`src/rtl/box_plot_if.sv`:
```
// Command/strobe bundle between the box-plot controller and its host.
// The host drives master; the controller uses slave.
interface box_plot_if #(
  parameter int OFS_BITS = 2
);
  logic                go;
  logic                draw;
  logic                clear;
  logic                ld_x;
  logic                ld_y;
  logic                ld_c;
  logic [OFS_BITS-1:0] offset_x;
  logic [OFS_BITS-1:0] offset_y;
  logic [7:0]          clr_x;
  logic [6:0]          clr_y;
  logic                clr_active;
  logic                plot;
  logic                busy;
  logic                done;

  modport master (
    output go, draw, clear,
    input  ld_x, ld_y, ld_c, offset_x, offset_y, clr_x, clr_y,
           clr_active, plot, busy, done
  );

  modport slave (
    input  go, draw, clear,
    output ld_x, ld_y, ld_c, offset_x, offset_y, clr_x, clr_y,
           clr_active, plot, busy, done
  );
endinterface

```
`src/rtl/box_plot_controller.sv`:
```
// Moore FSM sequencing load-X, load-Y/colour, box pixel sweep and full-screen clear.
// Optional: define AUTO_CLEAR_ON_RESET_EN to blank the screen once after reset.
module box_plot_controller #(
  parameter int BOX_W    = 4,
  parameter int BOX_H    = 4,
  parameter int OFS_BITS = 2,
  parameter int SCREEN_W = 160,
  parameter int SCREEN_H = 120
) (
  input  logic       clock,
  input  logic       reset,
  box_plot_if.slave  bus
);

  typedef enum logic [2:0] {
    WAIT_X    = 3'd0,
    LOAD_X    = 3'd1,
    WAIT_Y    = 3'd2,
    LOAD_Y    = 3'd3,
    WAIT_DRAW = 3'd4,
    DRAW      = 3'd5,
    DONE      = 3'd6,
    CLEAR     = 3'd7
  } state_t;

  localparam logic [OFS_BITS-1:0] LAST_OX = OFS_BITS'(BOX_W - 1);
  localparam logic [OFS_BITS-1:0] LAST_OY = OFS_BITS'(BOX_H - 1);
  localparam logic [7:0]          LAST_CX = 8'(SCREEN_W - 1);
  localparam logic [6:0]          LAST_CY = 7'(SCREEN_H - 1);

`ifdef AUTO_CLEAR_ON_RESET_EN
  localparam state_t RESET_STATE = CLEAR;
`else
  localparam state_t RESET_STATE = WAIT_X;
`endif

  state_t              state;
  state_t              next_state;
  logic [OFS_BITS-1:0] ofs_x;
  logic [OFS_BITS-1:0] ofs_y;
  logic [7:0]          cx;
  logic [6:0]          cy;
  logic                box_last;
  logic                clr_last;

  logic ld_x, ld_y, ld_c, clr_active, plot, busy, done;

  assign box_last = (ofs_x == LAST_OX) && (ofs_y == LAST_OY);
  assign clr_last = (cx == LAST_CX) && (cy == LAST_CY);

  // NOTE: sequential state uses non-blocking assignments so every register
  // samples the pre-edge values, independent of process ordering.
  always_ff @(posedge clock) begin
    if (reset) state <= RESET_STATE;
    else       state <= next_state;
  end

  // NOTE: next_state defaults to state before the case, so no path leaves it
  // unassigned and no latch is inferred.
  always_comb begin
    next_state = state;
    case (state)
      WAIT_X: begin
        if (bus.clear)   next_state = CLEAR;
        else if (bus.go) next_state = LOAD_X;
      end
      LOAD_X:    if (!bus.go) next_state = WAIT_Y;
      WAIT_Y: begin
        if (bus.clear)   next_state = CLEAR;
        else if (bus.go) next_state = LOAD_Y;
      end
      LOAD_Y:    if (!bus.go) next_state = WAIT_DRAW;
      WAIT_DRAW: begin
        if (bus.clear)      next_state = CLEAR;
        else if (bus.draw)  next_state = DRAW;
        else if (bus.go)    next_state = LOAD_X;
      end
      DRAW:      if (box_last) next_state = DONE;
      CLEAR:     if (clr_last) next_state = DONE;
      DONE:      next_state = WAIT_X;
      default:   next_state = WAIT_X;
    endcase
  end

  // Sweep counters run only in their own state and sit at zero everywhere else,
  // so entering DRAW/CLEAR always starts from pixel (0,0).
  always_ff @(posedge clock) begin
    if (reset || state != DRAW) begin
      ofs_x <= '0;
      ofs_y <= '0;
    end else if (ofs_x == LAST_OX) begin
      ofs_x <= '0;
      ofs_y <= (ofs_y == LAST_OY) ? '0 : ofs_y + 1'b1;
    end else begin
      ofs_x <= ofs_x + 1'b1;
    end
  end

  always_ff @(posedge clock) begin
    if (reset || state != CLEAR) begin
      cx <= '0;
      cy <= '0;
    end else if (cx == LAST_CX) begin
      cx <= '0;
      cy <= (cy == LAST_CY) ? '0 : cy + 1'b1;
    end else begin
      cx <= cx + 1'b1;
    end
  end

  always_comb begin
    ld_x       = 1'b0;
    ld_y       = 1'b0;
    ld_c       = 1'b0;
    clr_active = 1'b0;
    plot       = 1'b0;
    busy       = 1'b0;
    done       = 1'b0;
    case (state)
      LOAD_X: ld_x = 1'b1;
      LOAD_Y: begin
        ld_y = 1'b1;
        ld_c = 1'b1;
      end
      DRAW: begin
        plot = 1'b1;
        busy = 1'b1;
      end
      CLEAR: begin
        plot       = 1'b1;
        busy       = 1'b1;
        clr_active = 1'b1;
      end
      DONE:    done = 1'b1;
      default: ;
    endcase
  end

  assign bus.ld_x       = ld_x;
  assign bus.ld_y       = ld_y;
  assign bus.ld_c       = ld_c;
  assign bus.clr_active = clr_active;
  assign bus.plot       = plot;
  assign bus.busy       = busy;
  assign bus.done       = done;
  assign bus.offset_x   = ofs_x;
  assign bus.offset_y   = ofs_y;
  assign bus.clr_x      = cx;
  assign bus.clr_y      = cy;

endmodule

```
`src/flat_wrapper.sv`:
```
// flat-port wrapper written by rule: the top's interface ports become plain ports
module box_plot_controller_flat 
#(
  parameter int BOX_W    = 4,
  parameter int BOX_H    = 4,
  parameter int OFS_BITS = 2,
  parameter int SCREEN_W = 160,
  parameter int SCREEN_H = 120
)
  (clock, reset, bus_go, bus_draw, bus_clear, bus_ld_x, bus_ld_y, bus_ld_c, bus_offset_x, bus_offset_y, bus_clr_x, bus_clr_y, bus_clr_active, bus_plot, bus_busy, bus_done);
  box_plot_if #(.OFS_BITS(OFS_BITS)) bus_i ();
  input  logic clock;
  input  logic reset;
  input wire logic [$bits(bus_i.go)-1:0] bus_go;
  input wire logic [$bits(bus_i.draw)-1:0] bus_draw;
  input wire logic [$bits(bus_i.clear)-1:0] bus_clear;
  output wire logic [$bits(bus_i.ld_x)-1:0] bus_ld_x;
  output wire logic [$bits(bus_i.ld_y)-1:0] bus_ld_y;
  output wire logic [$bits(bus_i.ld_c)-1:0] bus_ld_c;
  output wire logic [$bits(bus_i.offset_x)-1:0] bus_offset_x;
  output wire logic [$bits(bus_i.offset_y)-1:0] bus_offset_y;
  output wire logic [$bits(bus_i.clr_x)-1:0] bus_clr_x;
  output wire logic [$bits(bus_i.clr_y)-1:0] bus_clr_y;
  output wire logic [$bits(bus_i.clr_active)-1:0] bus_clr_active;
  output wire logic [$bits(bus_i.plot)-1:0] bus_plot;
  output wire logic [$bits(bus_i.busy)-1:0] bus_busy;
  output wire logic [$bits(bus_i.done)-1:0] bus_done;
  assign bus_i.go = bus_go;
  assign bus_i.draw = bus_draw;
  assign bus_i.clear = bus_clear;
  assign bus_ld_x = bus_i.ld_x;
  assign bus_ld_y = bus_i.ld_y;
  assign bus_ld_c = bus_i.ld_c;
  assign bus_offset_x = bus_i.offset_x;
  assign bus_offset_y = bus_i.offset_y;
  assign bus_clr_x = bus_i.clr_x;
  assign bus_clr_y = bus_i.clr_y;
  assign bus_clr_active = bus_i.clr_active;
  assign bus_plot = bus_i.plot;
  assign bus_busy = bus_i.busy;
  assign bus_done = bus_i.done;
  box_plot_controller #(.BOX_W(BOX_W), .BOX_H(BOX_H), .OFS_BITS(OFS_BITS), .SCREEN_W(SCREEN_W), .SCREEN_H(SCREEN_H)) u_core (.clock(clock), .reset(reset), .bus(bus_i));
endmodule
```
`config.mk`:
```
export PLATFORM = ihp-sg13g2
export DESIGN_NAME = box_plot_controller_flat
export DESIGN_NICKNAME = d
export VERILOG_FILES = /design/src/rtl/box_plot_if.sv /design/src/rtl/box_plot_controller.sv /design/src/flat_wrapper.sv
export SDC_FILE = /design/constraint.sdc
export NUM_CORES = 1
export LEC_CHECK = 0
export BUFFER_PORTS_ARGS = -buffer_cell sg13g2_buf_4
export CAP_MARGIN = 15
export CORE_MARGIN = 20
export CORE_UTILIZATION = 29
export DETAILED_ROUTE_END_ITERATION = 12
export HOLD_SLACK_MARGIN = 0.15
export SYNTH_ARGS = -nofsm -noshare
export SYNTH_HDL_FRONTEND = slang
export SYNTH_SLANG_ARGS = --single-unit
```
`constraint.sdc`:
```
create_clock -name clock -period 1.1 [get_ports clock]
set_clock_uncertainty 0.15 [all_clocks]
set_input_delay 0.11 -clock clock [delete_from_list [all_inputs] [get_ports clock]]
set_output_delay 0.11 -clock clock [all_outputs]
set_load 0.01 [all_outputs]
```
Word-level counts from Yosys, hierarchy flattened
Index checks and enable logic that the tools add are counted.
{"block": "totals", "ff_bits": 22, "output_inout_bits": 26, "input_bits": 5}
{"block": "classes", "n_addsub": 4, "n_eq_ne": 18, "n_mux": 18, "n_reduce_logical": 9}
{"operator": "$mux W3", "n": 10}
{"operator": "$pmux W3 S8", "n": 1}
{"operator": "$eq A3 B3 Y1 const B", "n": 4}
{"operator": "$ne A3 B3 Y1 const B", "n": 3}
{"operator": "$add A8 B1 Y8 const B", "n": 1}
{"operator": "$eq A8 B8 Y1 const B", "n": 1}
{"operator": "$add A7 B1 Y7 const B", "n": 1}
{"operator": "$eq A7 B7 Y1 const B", "n": 1}
{"operator": "$mux W7", "n": 1}
{"operator": "$eq A3 B2 Y1 const B", "n": 2}
{"operator": "$reduce_or A2 Y1", "n": 3}
{"operator": "$mux W1", "n": 5}
{"operator": "$reduce_and A5 Y1", "n": 1}
{"operator": "$add A2 B1 Y2 const B", "n": 2}
{"operator": "$eq A2 B2 Y1 const B", "n": 2}
{"operator": "$ne A2 B1 Y1 const B", "n": 2}
{"operator": "$ne A2 B2 Y1 const B", "n": 2}
{"operator": "$eq A3 B1 Y1 const B", "n": 1}
{"operator": "$logic_not A3 Y1", "n": 1}
{"operator": "$logic_and A1 B1 Y1", "n": 2}
{"operator": "$logic_or A1 B1 Y1", "n": 2}
{"operator": "$mux W2", "n": 1}

Longest topological paths before layout
Gate-level depths: netlist of the first run.
{"block": "logic_depth", "ltp_word": 4, "mapped_depth": 6, "mapped_depth_nobuf": 4}

Worst setup path before layout of the first run
No wires, ideal clock.
{"block": "synth_timing", "path_kind": "reg-to-reg", "start": "reg u_core.cx[1] (netlist: u_core.bus.clr_x[1])", "end": "reg u_core.cy[6] (netlist: u_core.bus.clr_y[6])", "arrival_ps": 893, "setup_ps": 126, "stages_incl_launch_ff": 7, "setup_slack_ps": -70, "required_ps": 824, "path_cell_list": "dfrbpq_1 and4_1 buf_8 nand3_1 buf_4 or4_1 a21oi_1"}
{"block": "synth_between", "elab_chain_len": 1}
{"item": "start, declared", "line": "box_plot_controller.sv:41", "text": "logic [7:0] cx;"}
{"item": "start signal, assigned", "line": "box_plot_controller.sv:107", "text": "cx <= cx + 1'b1;"}
{"item": "$eq A8 B8 Y1", "line": "box_plot_controller.sv:103", "text": "end else if (cx == LAST_CX) begin"}
{"item": "end signal, assigned", "line": "box_plot_controller.sv:105", "text": "cy <= (cy == LAST_CY) ? '0 : cy + 1'b1;"}
{"item": "end, declared", "line": "box_plot_controller.sv:42", "text": "logic [6:0] cy;"}
Every way passes these cells.
A chain may end at the register's enable or synchronous reset.

Worst setup path after layout of the first run
{"block": "layout_timing", "start": "reg u_core.cx[1] (netlist: u_core.bus.clr_x[1])", "end": "reg u_core.state[0]"}
{"block": "layout_between", "elab_chain_len": 4}
{"item": "$eq A8 B8 Y1", "line": "box_plot_controller.sv:49", "text": "assign clr_last = (cx == LAST_CX) && (cy == LAST_CY);"}
{"item": "$logic_and A1 B1 Y1", "line": "box_plot_controller.sv:49"}
{"item": "$ne A2 B1 Y1 (no line)"}
{"item": "$reduce_and A5 Y1 (no line)"}
{"item": "end signal, assigned", "line": "box_plot_controller.sv:55", "text": "else state <= next_state;"}
{"item": "end, declared", "line": "box_plot_controller.sv:37", "text": "state_t state;"}
Every way passes these cells.

==> results by group, run 1 <==
Global routing
  • First-pass GRT wire length: around 6400 um
  • Initial antenna violation count: 0
  • Largest net degree at the start of global routing: 9
  • Via count of the first global-routing pass: 1162
  • Grt ovf: 0
  • GRT Total Usage: ~3.6%

Clocking
  • H-Tree Depth: 2
  • Later-pin clock latency in the skew report: around 0.20 ns
  • CTS tree: built
  • Root Buffer: buf_4
  • Clock Sinks: 22
  • CTS clk-pin slew, worst paths: around 0.040 ns
  • CTS buffer count: 5
  • Clk buf depth: 2

Drt
  • Metal4 wire len: roughly 13 um
  • WL Metal3: roughly 1900 um
  • DRC Markers: 0
  • Post-route ant nets: 0
  • Vias: 1089
  • Wire length after detailed routing: ~4000 um
  • Routed length on Metal2: slightly above 2000 um
  • DR vias/cell: between 4 and 5
  • WL per Instance: 18.2 um
  • First-iteration detailed-routing DRC count: 32
  • DRT Pass-1 Iters: 4

Yosys
  • Post-synth cell types: 30
  • Cell count after synthesis: 138
  • Syn_area_per_cell: approximately 16 um^2
  • Register area share after synthesis: 49.2%
  • Ys Warns: 1
  • Synth Register Bits: 22
  • Post-Syn Area: ~2200 um^2

Critical path
  • CP bufs+invs: 1
  • Nature of the critical path startpoint: register
  • Critical path peak fanout: 8
  • CP max-delay cell: dfrbpq_2
  • Kind of critical path: register to register
  • CP Data Arrival Time: 0.99 ns
  • Critical Path Sink Type: register
  • Worst Path Required: 1.01 ns
  • CP top delay family: simple AND/OR/NAND/NOR gates
  • CP max stage delay: about 0.19 ns
  • Cell Chain, Critical Path: and4_1, nand3_1, buf_4, o21ai_1, a221oi_1

Placement
  • Dpl ws: about 0.027 ns
  • Dpl cell area: 2880 um^2
  • Gpl congestion: roughly 0.54
  • Cells after DPL: roughly 200
  • Detailed placement HPWL: about 3100 um
  • PortBufs: 30

Die
  • DIE AREA: around 16000 um^2
  • Tapcells: 0
  • Row count: 22
  • Die Y: around 130 um
  • Die width: 127 um
  • Num ports: 31
  • Initial Util: 30.5%
  • Core ar.: 7190 um^2

Status
  • Outcome: complete, no violations

Pwr
  • P_leak: between 200 and 300 nW
  • Pwr Total: around 1.6 mW
  • Peak supply drop: 3010 uV
  • Total power per unit cell area: around 530 nW/um^2

Final layout
  • Synthesis-to-layout area growth: 41.9%
  • Most frequent cells in the layout: buf_4, buf_1, tiehi
  • Most common cell after layout, fill and taps aside: buf_4
  • Layout Cells excl Fill: 220
  • Final Cell Area: 3110 um^2
  • Layout Nets: 224
  • Layout cell share with drive strength beyond 1: approximately 24%
  • Ant diodes: 0

STA
  • Tightest Pin Transition: 0.156 ns
  • Period utilisation layout: a little over nine tenths
  • Final worst slack: roughly 0.023 ns
  • Slew Limit Fails: 0
  • Hold Vio Cnt, Final: 0
  • F_max: 0.928 GHz
  • Minimum clock period: 1.08 ns
  • Final setup viols: 0
  • Max-fanout violation count: 0
  • Max_slew headroom: between 90 and 100%
  • RSZ-0062 raised after global routing: yes

Run
  • Max-cap violations: 0

Worst hold path
  • HP Class: register to register
## layer usage
| metal | track usage (%) | up-vias | part of all wire, % |
|---|---|---|---|
| Metal5 | 0 | - | 0 |
| Metal4 | 0 | 0 | 0.32 |
| Metal3 | 6.26 | 6 | 48 |
| Metal2 | 8.37 | 462 | 52 |
| Metal1 | - | 621 | - |
## flip-flops by register name, indices dropped and copies added, names as in the netlist
signal               cells
u_core.bus.clr_x         8
u_core.bus.clr_y         7
u_core.state             3
u_core.bus.offset_x      2
u_core.bus.offset_y      2
## layout make-up
cell class                 instances  area [um^2]
fill                             463         4080
sequential                        22         1090
clock buffer                       6         79.8
timing repair buffer              62          740
tie                               22          160
multi-input combinational        101         1010
inverter                           5         27.2
clock inverter                     2         10.9
## cells in the mapped netlist
cell | instances | area share (%)
nand2_1 | 8 | 2.6
nor2b_1 | 2 | 0.83
and2_1 | 3 | 1.2
nor2b_2 | 1 | 0.58
or2_1 | 1 | 0.41
nand3_1 | 9 | 3.7
nor3_1 | 3 | 1.2
buf_4 | 1 | 0.66
or3_1 | 1 | 0.58
and4_1 | 2 | 1.3
xor2_1 | 7 | 4.6
xnor2_1 | 5 | 3.3
or4_1 | 1 | 0.66
nor4_1 | 1 | 0.50
a221oi_1 | 1 | 0.66
nand4_1 | 4 | 2.0
a22oi_1 | 1 | 0.49
o21ai_1 | 10 | 4.1
inv_1 | 5 | 1.2
tiehi | 1 | 0.33
buf_8 | 1 | 1.1
dfrbpq_1 | 22 | 49
buf_1 | 4 | 1.3
nor2_1 | 22 | 7.3
nand2b_1 | 4 | 1.7
a21o_1 | 1 | 0.58
and3_2 | 2 | 1.2
and3_1 | 2 | 1.2
a21oi_1 | 10 | 4.1
buf_2 | 3 | 1.2
## kinds of logic after synthesis
logic type / after synthesis / share of synthesized area [%]
compound gates: 23 / 10.0
xor+xnor: 12 / 7.95
buf+inv: 14 / 5.55
flops: 22 / 49.2
other cells: 1 / 0.331
simple gates: 66 / 27.0
## report_power, final
| part | switching, mW | total, mW | internal, mW |
|---|---|---|---|
| clock | 0.180 | 0.364 | 0.183 |
| combinational | 0.0825 | 0.168 | 0.0860 |
| sequential | 0.00623 | 1.11 | 1.10 |
| total | 0.269 | 1.64 | 1.37 |
## worst register-to-register path, delay by kind of cell (launching register included)
kind | cells | stage delay (ns)
AOI/OAI and AO/OA | 2 | 0.23
buffers and inverters | 1 | 0.11
DFF | 1 | 0.19
and+or+nand+nor | 2 | 0.28
## stage by stage
stage / setup TNS, ns / hold slack, ns / utilization [%]
4_1_cts: 0 / 0.201 / 42.3
2_1_floorplan: -0.00717 / 0.0158 / -
3_3_place_gp: 0 / 0.110 / 40.1
6_report: 0 / 0.203 / 43.3
5_1_grt: -0.0658 / 0.234 / 43.3
3_5_place_dp: 0 / 0.111 / 40.1
## what timing repair did
action                                 in CTS  in global routing
gates resized for setup                     2                  8
endpoints found under the hold margin      14                  0
hold buffers                                4                  0
setup endpoints to repair                   4                 12
setup buffers                               0                  4
pin swaps                                   2                  5
## path summary, 6_finish.rpt
path	start	endpoint	slack, ns	cells after the start
worst max-delay path	u_core.bus.clr_x[1]	u_core.state[0]	0.02	5
worst min-delay path	u_core.bus.offset_y[1]	u_core.bus.offset_y[1]	0.20	2
worst max register to register	u_core.bus.clr_x[1]	u_core.state[0]	0.02	5
worst min register to register	u_core.bus.offset_y[1]	u_core.bus.offset_y[1]	0.20	2
No activity file was read; power rests on OpenSTA's default activity.
==> run 2, diff against run 1 <==
--- a/config.mk
+++ b/config.mk
@@ -8,9 +8,11 @@
 export BUFFER_PORTS_ARGS = -buffer_cell sg13g2_buf_4
 export CAP_MARGIN = 15
 export CORE_MARGIN = 20
-export CORE_UTILIZATION = 29
+export CORE_UTILIZATION = 45
 export DETAILED_ROUTE_END_ITERATION = 12
 export HOLD_SLACK_MARGIN = 0.15
+export PLACE_DENSITY = 0.69
+export SLEW_MARGIN = 20
 export SYNTH_ARGS = -nofsm -noshare
 export SYNTH_HDL_FRONTEND = slang
 export SYNTH_SLANG_ARGS = --single-unit
==> constraint.sdc (replaced) <==
create_clock -name clock -period 1.2 [get_ports clock]
set_clock_uncertainty 0.15 [all_clocks]
set_input_delay 0.12 -clock clock [delete_from_list [all_inputs] [get_ports clock]]
set_output_delay 0.12 -clock clock [all_outputs]
set_load 0.01 [all_outputs]
==> run 2 against run 1 <==
  * Register-to-register slack better by 0.03 ns
  * Critical endpoint is now u_core.bus.clr_y[6]
  * Combinational power is 22% lower
  * Total power is 10% lower
  * Largest cell class unchanged
  * Highest routed layer unchanged
==> results by group, run 2 (synthesized netlist as in run 1, its figures left out) <==
Placement
  • Dpl ws: 0.0545 ns
  • Detailed placement HPWL: 3300 um
  • Gpl congestion: a little over 0.5
  • PortBufs: 30

STA
  • Max-fanout violation count: 0
  • Minimum clock period: roughly 1.1 ns
  • RSZ-0062 raised after global routing: no
  • Max_slew headroom: a little over nine tenths
  • Final setup viols: 0
  • Setup TNS: 0 ns
  • Slew Limit Fails: 0
  • F_max: roughly 0.87 GHz
  • Final worst slack: 0.0544 ns
  • Hold Worst Slack: about 0.18 ns
  • Period utilisation layout: a little over nine tenths
  • Tightest Pin Transition: around 0.16 ns
  • Hold Vio Cnt, Final: 0

Critical path
  • Crit Reg-Reg Startpoint: u_core.bus.clr_y[1]
  • Critical R2R Capture: u_core.bus.clr_y[6]
  • Nature of the critical path startpoint: register
  • Kind of critical path: register to register
  • Cell Chain, Critical Path: and3_1, nand3_1, or4_1, a21oi_1
  • CP max stage delay: 0.24 ns
  • R2R depth: 4
  • Crit path to: u_core.bus.clr_y[6]
  • CP Data Arrival Time: 1.06 ns
  • CP max-delay cell: dfrbpq_1
  • Setup crit start: u_core.bus.clr_y[1]
  • Reg2Reg Setup Slack: between 0.05 and 0.06 ns
  • Critical path peak fanout: 8
  • Worst Path Required: ~1.1 ns
  • Critical Path Sink Type: register

Clocking
  • Clk buf depth: 2
  • H-Tree Depth: 2
  • CTS buffer count: 5
  • Clock Sinks: 22
  • Root Buffer: buf_4
  • CTS clk-pin slew, worst paths: ~0.040 ns
  • Later-pin clock latency in the skew report: 0.19 ns
  • CTS tree: built

Pwr
  • Total power per unit cell area: 500 nW/um^2
  • Peak supply drop: around 3000 uV
  • P_leak: 108 nW

Die
  • Core ar.: 4470 um^2
  • Initial Util: a little under 50%
  • Tapcells: 0
  • Die width: roughly 110 um
  • DIE AREA: approximately 12000 um^2
  • Die Y: 110 um
  • Num ports: 31
  • Row count: 17

Global routing
  • Largest net degree at the start of global routing: 9
  • Via count of the first global-routing pass: 1080
  • GRT Total Usage: under 10%
  • First-pass GRT wire length: between 6000 and 7000 um
  • Grt ovf: 0
  • Initial antenna violation count: 0

Worst hold path
  • Hold Path Depth: 2
  • HP Class: register to register

Final layout
  • Most common cell after layout, fill and taps aside: buf_4
  • Most frequent cells in the layout: buf_4, nor2_1, tiehi
  • Ant diodes: 0
  • # fillers: ~250
  • Max reg flops: 8
  • Layout cell share with drive strength beyond 1: around a fifth
  • Synthesis-to-layout area growth: 34.8%
  • Layout Nets: between 200 and 250

Drt
  • First-iteration detailed-routing DRC count: between 60 and 70
  • WL per Instance: approximately 21 um
  • Vias: between 1000 and 1500
  • DRT Pass-1 Iters: 4
  • Wire length after detailed routing: around 4300 um
  • DRC Markers: 0
  • Post-route ant nets: 0
  • DR vias/cell: ~5.4

Status
  • Outcome: complete, no violations

Run
  • Max-cap violations: 0
run 2: power breakdown:
part | internal [mW] | switching [mW]
registers | 1.01 | 0.0160
clock network | 0.158 | 0.158
logic | 0.0641 | 0.0665
run 2: per-layer routing:
metal,wire length (um),track usage [%],share of wire (%)
Metal4,174,0,4.1
Metal3,1700,7.24,40
Metal5,0,0,0
Metal2,2410,14.4,56
run 2: final cells by class:
| cell class | instances | area [um^2] | area share [%] |
|---|---|---|---|
| Multi-Input combinational cell | 101 | 985 | 33.4 |
| Sequential cell | 22 | 1080 | 36.5 |
| Timing Repair Buffer | 49 | 619 | 20.9 |
| Inverter | 5 | 27.2 | 0.921 |
| Tie cell | 22 | 160 | 5.41 |
| Clock buffer | 5 | 72.6 | 2.46 |
| Clock inverter | 2 | 10.9 | 0.369 |
run 2: worst max-delay path: cells and delay by family, from the launching register on:
kind / cells / cell delay, ns
compound gates: 1 / 0.08
flops: 1 / 0.24
simple gates: 3 / 0.55
run 2: worst min-delay path by stage:
stage	slack, ns	end	startpoint
2_1_floorplan	0.03	u_core.state[0]	reset
4_1_cts	0.19	u_core.bus.offset_x[0]	u_core.bus.offset_x[0]
3_3_place_gp	0.12	u_core.state[0]	reset
6_report	0.18	u_core.state[2]	u_core.state[0]
5_1_grt	0.20	u_core.bus.offset_x[0]	u_core.bus.offset_x[0]
3_5_place_dp	0.12	u_core.state[0]	reset
run 2: per-stage QoR:
stage | power [mW] | util (%) | cells | area [um^2]
5_1_grt | 1.52 | 66.0 | 206 | 2950
4_1_cts | 1.48 | 65.5 | 204 | 2930
3_3_place_gp | 1.15 | 62.2 | 193 | 2780
6_report | 1.48 | 66.0 | 206 | 2950
2_1_floorplan | 1.11 | - | 159 | 2340
3_5_place_dp | 1.16 | 62.2 | 193 | 2780
run 2: repair_timing:
item / CTS / global route
setup buffers: 0 / 2
hold buffers: 4 / 0
endpoints found under the hold margin: 7 / 0
gates resized for setup: 0 / 3
setup endpoints to repair: 0 / 4
==> run 3, diff against run 2 <==
--- a/config.mk
+++ b/config.mk
@@ -11,7 +11,7 @@
 export CORE_UTILIZATION = 45
 export DETAILED_ROUTE_END_ITERATION = 12
 export HOLD_SLACK_MARGIN = 0.15
-export PLACE_DENSITY = 0.69
+export PLACE_DENSITY = 0.67
 export SLEW_MARGIN = 20
 export SYNTH_ARGS = -nofsm -noshare
 export SYNTH_HDL_FRONTEND = slang
==> run 3 against run 2 <==
  * First-iteration DRC count is 18% lower
  * Register-to-register slack hardly changed
  * Sequential share of layout area stayed put
  * Worst setup slack better by 0.012 ns
  * Flip-flop and latch count stayed put
  * Worst hold slack better by 0.0053 ns
  * Clock power hardly changed
  * Cell count is 0.49% lower
  * Critical path type unchanged
  * Highest routed layer is now Metal5
==> results by group, run 3 (synthesized netlist as in run 1, its figures left out) <==
Die
  • Row count: 17
  • Num ports: 31
  • Initial Util: roughly half
  • Core ar.: roughly 4500 um^2
  • Tapcells: 0
  • Die width: around 110 um
  • DIE AREA: around 12000 um^2
  • Die Y: 110 um

Placement
  • PortBufs: 30
  • Gpl congestion: 0.509
  • Cells after DPL: a little under 200
  • Detailed placement HPWL: ~3200 um

Final layout
  • Layout Nets: 210
  • Reg area: approximately 1100 um^2
  • Most frequent cells in the layout: buf_4, nor2_1, tiehi
  • Synthesis-to-layout area growth: 34.8%
  • Layout Cells excl Fill: approximately 210
  • Layout cell share with drive strength beyond 1: about 20%
  • Max reg flops: 8
  • # fillers: 245
  • Multi-input gate area: between 900 and 1000 um^2
  • Ant diodes: 0
  • Most common cell after layout, fill and taps aside: buf_4

Drt
  • First-iteration detailed-routing DRC count: 50
  • Post-route ant nets: 0
  • Routed length on Metal2: approximately 2300 um
  • DRT Pass-1 Iters: 4
  • WL Metal3: approximately 1600 um
  • Metal4 wire len: 56 um
  • Top sig layer: Metal5
  • DR vias/cell: just over 5
  • Vias: around 1100
  • Wire length after detailed routing: between 3000 and 4000 um
  • WL per Instance: about 19 um
  • DRC Markers: 0

Global routing
  • Initial antenna violation count: 0
  • Grt ovf: 0
  • Largest net degree at the start of global routing: 9
  • Via count of the first global-routing pass: about 1100
  • First-pass GRT wire length: about 6400 um
  • GRT Total Usage: 4.72%

Critical path
  • Cell Chain, Critical Path: and4_1, nand3_1, buf_4, or4_1, a21oi_1
  • CP max stage delay: ~0.22 ns
  • CP max-delay cell: dfrbpq_1
  • Kind of critical path: register to register
  • Crit Reg-Reg Startpoint: u_core.bus.clr_x[3]
  • CP Data Arrival Time: approximately 1.1 ns
  • Worst Path Required: between 1 and 1.5 ns
  • Critical Path Sink Type: register
  • Critical path peak fanout: 8
  • Nature of the critical path startpoint: register
  • R2R depth: 5
  • Setup crit start: u_core.bus.clr_x[3]

STA
  • Hold Vio Cnt, Final: 0
  • Max_slew headroom: between 90 and 100%
  • Period utilisation layout: between 90% and 100%
  • Max-fanout violation count: 0
  • Slew Limit Fails: 0
  • F_max: 0.882 GHz
  • Setup TNS: 0 ns
  • Tightest Pin Transition: roughly 0.17 ns
  • RSZ-0062 raised after global routing: no
  • Minimum clock period: ~1.1 ns
  • Final setup viols: 0

Clocking
  • Setup repair bufs after CTS: 0
  • Later-pin clock latency in the skew report: about 0.19 ns
  • CTS clk-pin slew, worst paths: ~0.05 ns
  • CTS tree: built
  • Root Buffer: buf_4
  • CTS buffer count: 5
  • H-Tree Depth: 2
  • Clock Sinks: 22
  • Clk buf depth: 2

Run
  • Max-cap violations: 0

Worst hold path
  • Hold Path Depth: 2
  • Worst min-delay path startpoint: u_core.bus.clr_x[7]
  • HP Class: register to register

Pwr
  • Peak supply drop: 4390 uV
  • P_leak: roughly 110 nW
  • Total power per unit cell area: 500 nW/um^2

Status
  • Outcome: complete, no violations
[run 3: changes by cell type in the layout (fill, tap and decap cells not counted)]
cell | before | now
buf_1 | 13 | 11
buf_4 | 36 | 37
[run 3: cell type report]
type                    count  area share, %
inverters                   5          0.921
clock inverters             2          0.369
repair buffers             48           20.9
clock buffers               5           2.46
flip-flops and latches     22           36.5
multi-input cells         101           33.4
tie cells                  22           5.41
[run 3: layer usage]
| layer | up-vias | GRT usage (%) |
|---|---|---|
| Metal1 | 594 | - |
| Metal2 | 446 | 12.1 |
| Metal3 | 13 | 7.39 |
| Metal4 | 2 | 0 |
| Metal5 | - | 0 |
[run 3: where the power goes]
group	total (mW)	internal [mW]	switching [mW]
Combinational	0.132	0.0671	0.0651
Clock	0.317	0.159	0.159
Sequential	1.03	1.01	0.0142
Total	1.48	1.24	0.238
[run 3: final timing paths]
| path | slack, ns | endpoint |
|---|---|---|
| worst max register to register | 0.07 | u_core.bus.clr_y[6] |
| worst min-delay path | 0.18 | u_core.bus.clr_x[7] |
| worst min register to register | 0.18 | u_core.bus.clr_x[7] |
| worst max-delay path | 0.07 | u_core.bus.clr_y[6] |
[run 3: critical path: cells and delay by family (launching register included)]
family,cells,cell delay (ns)
compound gates,1,0.07
buf+inv,1,0.11
flops,1,0.22
simple gates,3,0.47
[run 3: per-stage QoR]
stage | hold WS [ns] | util, % | instance area, um^2 | total power, mW | setup slack, ns
after floorplan | 0.0258 | - | 2340 | 1.11 | 0.0303
after global placement | 0.118 | 62.4 | 2790 | 1.16 | 0.0904
after detailed placement | 0.116 | 62.4 | 2790 | 1.16 | 0.0639
after CTS | 0.190 | 65.7 | 2940 | 1.49 | 0.0107
after global routing | 0.213 | 66.0 | 2950 | 1.53 | 0.00652
final | 0.183 | 66.0 | 2950 | 1.48 | 0.0659
[run 3: timing repair]
item | 4_1_cts | 5_1_grt
setup endpoints to repair | 0 | 7
endpoints found under the hold margin | 7 | 0
hold buffers | 4 | 0
resized for setup | 0 | 5
